--- src/rtl/exc_ctrl_pkg.sv ---
// exc_ctrl_pkg: shared CSR addresses, cause codes, mstatus bit indices and FSM states
package exc_ctrl_pkg;
    localparam logic [11:0] CSR_MSTATUS = 12'h300;
    localparam logic [11:0] CSR_MTVEC   = 12'h305;
    localparam logic [11:0] CSR_MEPC    = 12'h341;
    localparam logic [11:0] CSR_MCAUSE  = 12'h342;
    localparam logic [11:0] CSR_TRAPCNT = 12'hB03;
    localparam logic [31:0] CAUSE_DIV0  = 32'd24;
    localparam logic [31:0] CAUSE_OVF   = 32'd25;
    localparam logic [31:0] CAUSE_EXT   = 32'h8000_000B;
    localparam int MIE_BIT  = 3;
    localparam int MPIE_BIT = 7;
    typedef enum logic [1:0] {
        IDLE    = 2'd0,
        TRAP    = 2'd1,
        HANDLER = 2'd2,
        RETURN  = 2'd3
    } state_t;
endpackage

--- src/rtl/exc_ctrl_if.sv ---
// exc_ctrl_if: EX-stage flags, CSR port and flush/redirect outputs of the trap controller
interface exc_ctrl_if;
    logic        ex_valid;
    logic [31:0] ex_pc;
    logic        ex_div_by_zero;
    logic        ex_overflow;
    logic        ex_mret;
    logic        ext_irq;
    logic        csr_we;
    logic [11:0] csr_addr;
    logic [31:0] csr_wdata;
    logic [31:0] csr_rdata;
    logic        flush;
    logic        redirect_valid;
    logic [31:0] redirect_pc;
    logic        in_handler;
    modport master (
        output ex_valid, ex_pc, ex_div_by_zero, ex_overflow, ex_mret, ext_irq,
               csr_we, csr_addr, csr_wdata,
        input  csr_rdata, flush, redirect_valid, redirect_pc, in_handler
    );
    modport slave (
        input  ex_valid, ex_pc, ex_div_by_zero, ex_overflow, ex_mret, ext_irq,
               csr_we, csr_addr, csr_wdata,
        output csr_rdata, flush, redirect_valid, redirect_pc, in_handler
    );
endinterface

--- src/rtl/exc_ctrl_csr_file.sv ---
// exc_csr_file: machine trap CSRs with read mux and write masking; EXC_COUNT_EN adds a trap counter at 0xB03
module exc_csr_file
    import exc_ctrl_pkg::*;
#(
    parameter logic [31:0] MTVEC_RESET = 32'h0000_1000
) (
    input  logic        clk,
    input  logic        rst,
    input  logic        we,
    input  logic [11:0] addr,
    input  logic [31:0] wdata,
    output logic [31:0] rdata,
    input  logic        trap,
    input  logic [31:0] trap_cause,
    input  logic [31:0] trap_pc,
    input  logic        mret,
    output logic        mie,
    output logic [31:0] mtvec,
    output logic [31:0] mepc
);
    logic        mpie;
    logic [31:0] mcause, mstatus, cnt;
    always_comb begin
        mstatus = '0;
        mstatus[MIE_BIT] = mie;
        mstatus[MPIE_BIT] = mpie;
    end
    // Trap entry has priority over any software write in the same cycle.
    always_ff @(posedge clk) begin
        if (rst) begin
            mie    <= 1'b0;
            mpie   <= 1'b0;
            mtvec  <= {MTVEC_RESET[31:2], 2'b00};
            mepc   <= '0;
            mcause <= '0;
        end else if (trap) begin
            mepc   <= {trap_pc[31:1], 1'b0};
            mcause <= trap_cause;
            mpie   <= mie;
            mie    <= 1'b0;
        end else begin
            if (we && addr == CSR_MSTATUS) begin
                mie  <= wdata[MIE_BIT];
                mpie <= wdata[MPIE_BIT];
            end
            if (we && addr == CSR_MTVEC) mtvec <= {wdata[31:2], 2'b00};
            if (we && addr == CSR_MEPC) mepc <= {wdata[31:1], 1'b0};
            if (mret) begin
                mie  <= mpie;
                mpie <= 1'b1;
            end
        end
    end
`ifdef EXC_COUNT_EN
    always_ff @(posedge clk) begin
        if (rst) cnt <= '0;
        else if (trap) cnt <= cnt + {31'b0, ~&cnt};
        else if (we && addr == CSR_TRAPCNT) cnt <= wdata;
    end
`else
    assign cnt = '0;
`endif
    assign rdata = addr == CSR_MSTATUS ? mstatus :
                   addr == CSR_MTVEC   ? mtvec   :
                   addr == CSR_MEPC    ? mepc    :
                   addr == CSR_MCAUSE  ? mcause  :
                   addr == CSR_TRAPCNT ? cnt     : '0;
endmodule

--- src/rtl/exc_ctrl.sv ---
// exc_ctrl: EX-stage trap/mret controller driving flush and PC redirect (EXC_COUNT_EN enables trap counter)
module exc_ctrl
    import exc_ctrl_pkg::*;
#(
    parameter logic [31:0] MTVEC_RESET = 32'h0000_1000,
    parameter int          XLEN        = 32
) (
    input logic clk,
    input logic rst,
    exc_ctrl_if.slave bus
);
    state_t          state, state_n;
    logic            live, take, mret_take, mie, csr_we;
    logic [XLEN-1:0] cause, mtvec, mepc;
    assign live      = bus.ex_valid && (state == IDLE || state == HANDLER);
    assign take      = live && (bus.ex_div_by_zero || bus.ex_overflow || (bus.ext_irq && mie));
    assign cause     = bus.ex_div_by_zero ? CAUSE_DIV0 : bus.ex_overflow ? CAUSE_OVF : CAUSE_EXT;
    assign mret_take = live && state == HANDLER && bus.ex_mret && !take;
    // The EX instruction is being flushed during TRAP/RETURN, so its CSR write must not land.
    assign csr_we    = bus.csr_we && (state == IDLE || state == HANDLER);
    exc_csr_file #(.MTVEC_RESET(MTVEC_RESET)) u_csr (
        .clk       (clk),
        .rst       (rst),
        .we        (csr_we),
        .addr      (bus.csr_addr),
        .wdata     (bus.csr_wdata),
        .rdata     (bus.csr_rdata),
        .trap      (take),
        .trap_cause(cause),
        .trap_pc   (bus.ex_pc),
        .mret      (mret_take),
        .mie       (mie),
        .mtvec     (mtvec),
        .mepc      (mepc)
    );
    always_ff @(posedge clk) begin
        if (rst) state <= IDLE;
        else state <= state_n;
    end
    always_comb begin
        state_n            = state;
        bus.flush          = 1'b0;
        bus.redirect_valid = 1'b0;
        bus.redirect_pc    = '0;
        bus.in_handler     = 1'b0;
        case (state)
            IDLE: state_n = take ? TRAP : IDLE;
            TRAP: begin
                bus.flush          = 1'b1;
                bus.redirect_valid = 1'b1;
                bus.redirect_pc    = mtvec;
                state_n            = HANDLER;
            end
            HANDLER: begin
                bus.in_handler = 1'b1;
                state_n        = take ? TRAP : mret_take ? RETURN : HANDLER;
            end
            RETURN: begin
                bus.flush          = 1'b1;
                bus.redirect_valid = 1'b1;
                bus.redirect_pc    = mepc;
                state_n            = IDLE;
            end
        endcase
    end
endmodule

--- src/flat_wrapper.sv ---
// flat-port wrapper written by rule: the top's interface ports become plain ports
module exc_ctrl_flat import exc_ctrl_pkg::*;
#(
    parameter logic [31:0] MTVEC_RESET = 32'h0000_1000,
    parameter int          XLEN        = 32
)
  (clk, rst, bus_ex_valid, bus_ex_pc, bus_ex_div_by_zero, bus_ex_overflow, bus_ex_mret, bus_ext_irq, bus_csr_we, bus_csr_addr, bus_csr_wdata, bus_csr_rdata, bus_flush, bus_redirect_valid, bus_redirect_pc, bus_in_handler);
  exc_ctrl_if bus_i ();
  input logic clk;
  input logic rst;
  input wire logic [$bits(bus_i.ex_valid)-1:0] bus_ex_valid;
  input wire logic [$bits(bus_i.ex_pc)-1:0] bus_ex_pc;
  input wire logic [$bits(bus_i.ex_div_by_zero)-1:0] bus_ex_div_by_zero;
  input wire logic [$bits(bus_i.ex_overflow)-1:0] bus_ex_overflow;
  input wire logic [$bits(bus_i.ex_mret)-1:0] bus_ex_mret;
  input wire logic [$bits(bus_i.ext_irq)-1:0] bus_ext_irq;
  input wire logic [$bits(bus_i.csr_we)-1:0] bus_csr_we;
  input wire logic [$bits(bus_i.csr_addr)-1:0] bus_csr_addr;
  input wire logic [$bits(bus_i.csr_wdata)-1:0] bus_csr_wdata;
  output wire logic [$bits(bus_i.csr_rdata)-1:0] bus_csr_rdata;
  output wire logic [$bits(bus_i.flush)-1:0] bus_flush;
  output wire logic [$bits(bus_i.redirect_valid)-1:0] bus_redirect_valid;
  output wire logic [$bits(bus_i.redirect_pc)-1:0] bus_redirect_pc;
  output wire logic [$bits(bus_i.in_handler)-1:0] bus_in_handler;
  assign bus_i.ex_valid = bus_ex_valid;
  assign bus_i.ex_pc = bus_ex_pc;
  assign bus_i.ex_div_by_zero = bus_ex_div_by_zero;
  assign bus_i.ex_overflow = bus_ex_overflow;
  assign bus_i.ex_mret = bus_ex_mret;
  assign bus_i.ext_irq = bus_ext_irq;
  assign bus_i.csr_we = bus_csr_we;
  assign bus_i.csr_addr = bus_csr_addr;
  assign bus_i.csr_wdata = bus_csr_wdata;
  assign bus_csr_rdata = bus_i.csr_rdata;
  assign bus_flush = bus_i.flush;
  assign bus_redirect_valid = bus_i.redirect_valid;
  assign bus_redirect_pc = bus_i.redirect_pc;
  assign bus_in_handler = bus_i.in_handler;
  exc_ctrl #(.MTVEC_RESET(MTVEC_RESET), .XLEN(XLEN)) u_core (.clk(clk), .rst(rst), .bus(bus_i));
endmodule
--- config.mk ---
export PLATFORM = asap7
export DESIGN_NAME = exc_ctrl_flat
export DESIGN_NICKNAME = d
export VERILOG_FILES = /design/src/rtl/exc_ctrl_pkg.sv /design/src/rtl/exc_ctrl_if.sv /design/src/rtl/exc_ctrl_csr_file.sv /design/src/rtl/exc_ctrl.sv /design/src/flat_wrapper.sv
export SDC_FILE = /design/constraint.sdc
export NUM_CORES = 1
export LEC_CHECK = 0
export BUFFER_PORTS_ARGS = -buffer_cell BUFx4_ASAP7_75t_R
export CELL_PAD_IN_SITES_DETAIL_PLACEMENT = 1
export CELL_PAD_IN_SITES_GLOBAL_PLACEMENT = 1
export CORE_MARGIN = 1.5
export CORE_UTILIZATION = 42
export CORNER = WC
export DETAILED_ROUTE_END_ITERATION = 6
export PLACE_DENSITY_LB_ADDON = 0.12
export SLEW_MARGIN = 20
export SYNTH_ARGS = -nofsm -noshare
export SYNTH_HDL_FRONTEND = slang
export SYNTH_SLANG_ARGS = --single-unit
--- constraint.sdc ---
# times in ps, capacitances in fF
create_clock -name clk -period 490 [get_ports clk]
set_input_delay 49 -clock clk [delete_from_list [all_inputs] [get_ports clk]]
set_output_delay 49 -clock clk [all_outputs]
set_load 5 [all_outputs]
==> out/metrics.csv <==
metric,value,unit
status,"finished, final reports clean",
number of global-route vias before repair,5622,
HP Class,input port to register,
FILL cells,1172,
GP Congestion,0.552,
Compound-Gate Fraction of Synth Area,33.4,%
first-pass GRT wire length,3060,um
TritonCTS Buffers,9,
drc violations,0,
setup tns final,0,ps
Switch Pwr,0.0000958,W
Worst Setup End Kind,output pin,
Worst EP arrival,424,ps
core area,171,um2
kind of start point of the critical path,input port,
VDD IR max,1.52,mV
Worst-path clk slew,38,ps
Starting Density,42.8,%
DR iter-0 viols,108,
boundary pin count,151,
grt total ovfl,0,
Horiz. Die Dim,16.2,um
# setup viols final,0,
# nets final,745,
cell-internal power,0.000259,W
HPWL after DPL,1480,um
row count,48,
drt via density,7.56,
wire per inst,2.66,um
Final Hold Fails,0,
post-layout min period,473,ps
total of max-cap violations,0,
first-pass iteration count of the detailed router,4,
adder-cell share of the synthesized area,0,%
die footprint,262,um2
sequential element share of the synthesized area,27.5,%
clk root buf,BUFx4,
M3 wire length,964,um
Clock Path Buffers,2,
YS warnings,1,
headroom to the max-slew limit,43.3,%
FF+latch area,20.1,um2
unrepaired setup endpoints after global routing,false,
Flop pwr share,41.1,%
Sw Ratio,26.9,%
area occupied by multi-input gates,39.5,um2
XOR/XNOR share of the synthesized area,0,%
Mapped Area,73.1,um2
Max Slew Vio Count,0,
Simple-Gate Fraction of Synth Area,20.5,%
Crit path required time,441,ps
Clock Latency Late Sink,93,ps
antenna diode count,0,
Comb pwr share,21.2,%
CTS tree,built,
CTS sink cnt,69,
Peak Freq,2110,MHz
die height,16.2,um
worst-margin pin slew,181,ps
Routed Wire Length,2020,um
Finished Core Util,50.3,%
H-tree lvl count,3,
Post-DRT Antenna Nets,0,
worst clock skew,6.35,ps
PwrDens,4150,nW/um2
critical path class,input port to output pin,
Leakage,1240,nW
Synth Instances,583,
ratio of cells with drive above 1 in the final layout,50.6,%
distinct cell type count after synthesis,29,
WL M4,177,um
count of state elements after synthesis,69,
largest net degree at the start of global routing,38,
M2 wire length,788,um
Layout area overhead,17.4,%
Total GRT Usage,9.18,%
Post-Syn Nets,667,
clock share of power,37.6,%
Port Buffers,147,
worst-path maximum fanout,18,
period utilization,96.5,%
largest family of logic cells by synthesized area,compound AO/OA/AOI/OAI gates,
vias after detailed routing,5762,
Mean Syn Cell Area,0.125,um2
## synth_stat cells
library cell	number	share of area, %
NOR2x1	5	0.60
OAI22x1	28	5.6
AOI211x1	4	0.96
OA21x2	32	4.5
NOR3x1	1	0.22
BUFx12f	4	1.4
AO21x1	8	0.96
AND2x2	6	0.72
OR2x6	1	0.24
OAI21x1	7	1.1
OA222x2	1	0.24
BUFx2	82	8.2
OR5x1	2	0.32
DFFHQNx1	69	28
OR4x1	6	0.84
NAND3x1	1	0.22
OA211x2	65	10
INVx1	54	3.2
OR3x1	69	8.3
AOI21x1	5	0.80
AND4x1	4	0.56
BUFx6f	27	5.4
OR2x2	2	0.24
TIELOx1	1	0.060
NAND2x1	66	7.9
NOR2x2	1	0.20
BUFx3	2	0.24
OA221x2	28	8.9
AND3x1	2	0.24
## routing by layer
layer  part of all wire, %  track usage [%]  vias to the layer above
M1                       -                -                     2170
M2                      39             19.8                     3169
M3                      48             18.6                      331
M4                     8.7             3.39                       92
M5                     4.6             2.82                        0
M6                       0                0                        0
M7                       0                0                        -
## worst max-delay path, cell delays in order
cell     delay, ps
BUFx4           35
OR3x1           45
OR4x1           83
OR2x6           67
BUFx6f          49
OAI22x1         29
BUFx4           52
## power by group through the flow
stage,registers (W),clock network (W),logic [W]
4_1_cts,0.000146,0.000134,0.0000756
5_1_grt,0.000147,0.000139,0.0000787
6_report,0.000146,0.000134,0.0000756
3_5_place_dp,0.000152,0,0.0000745
2_1_floorplan,0.000151,0,0.0000520
3_3_place_gp,0.000152,0,0.0000739
## area by class of cell
type                    instances  area share, %
inverters                      54           2.84
repair buffers                182           21.4
tie cells                       1         0.0510
clock buffers                  15           2.94
well taps                      96           3.26
multi-input cells             344           46.0
clock inverters                 1          0.119
flip-flops and latches         69           23.4
## state kept, by name, summed over array words and instances, names as in the netlist
name	count
u_core.u_csr.mpie	1
u_core.u_csr.mie	1
u_core.u_csr.mcause	4
u_core.state	2
u_core.u_csr.mtvec	30
u_core.u_csr.mepc	31
## layout by cell type, fill, tap and decap left out, types with 2 or more instances in the layout
cell / count
BUFx4: 156
OR3x1: 69
DFFHQNx1: 69
NAND2x1: 66
OA211x2: 65
INVx1: 52
OA21x2: 32
OAI22x1: 28
OA221x2: 28
BUFx2: 18
AO21x1: 7
OAI21x1: 7
BUFx6f: 7
OR4x1: 6
AND2x2: 6
BUFx3: 6
NOR2x1: 5
AOI21x1: 5
AND4x1: 4
AOI211x1: 4
BUFx5: 4
BUFx10: 3
OR5x1: 2
AND3x1: 2
OR2x2: 2
BUFx24: 2
## stage by stage
| stage | cells | setup slack (ps) | hold WS [ps] | instance area [um2] | power, W |
|---|---|---|---|---|---|
| CTS | 760 | 5.39 | 12.5 | 85.7 | 0.000356 |
| global placement | 740 | 26.0 | 80.9 | 82.7 | 0.000225 |
| detailed placement | 740 | 21.8 | 82.1 | 82.7 | 0.000226 |
| floorplan | 583 | 30.1 | 75.6 | 73.1 | 0.000203 |
| finish | 762 | 16.9 | 14.9 | 85.8 | 0.000356 |
| global route | 762 | 10.6 | 9.26 | 85.8 | 0.000364 |
## logic make-up (layout without fill, tap and decap cells)
logic type	Yosys count	in the layout
other	1	1
buffers and inverters	169	252
AO/OA/AOI/OAI	178	178
AND/OR/NAND/NOR	166	166
flip-flops	69	69
## what timing repair did
item,in CTS,in global routing
setup endpoints to repair,26,13
hold buffers,1,0
hold endpoints to repair,8,0
setup buffers,3,2
gates resized for setup,2,0
pin swaps,0,0
## path summary, 6_finish.rpt
check	startpoint	endpoint	slack [ps]	cells after the start
max reg2reg	u_core.u_csr.mie$_SDFFE_PP0P_	u_core.u_csr.mepc[15]$_SDFFE_PP0P_	28	6
max	bus_csr_addr[7]	bus_csr_rdata[2]	17	7
min reg2reg	u_core.u_csr.mcause[3]$_SDFFE_PP0P_	u_core.u_csr.mcause[3]$_SDFFE_PP0P_	83	1
min	bus_ex_div_by_zero	u_core.u_csr.mcause[0]$_SDFFE_PP0P_	15	3
Power figures use the tool's default switching activity.
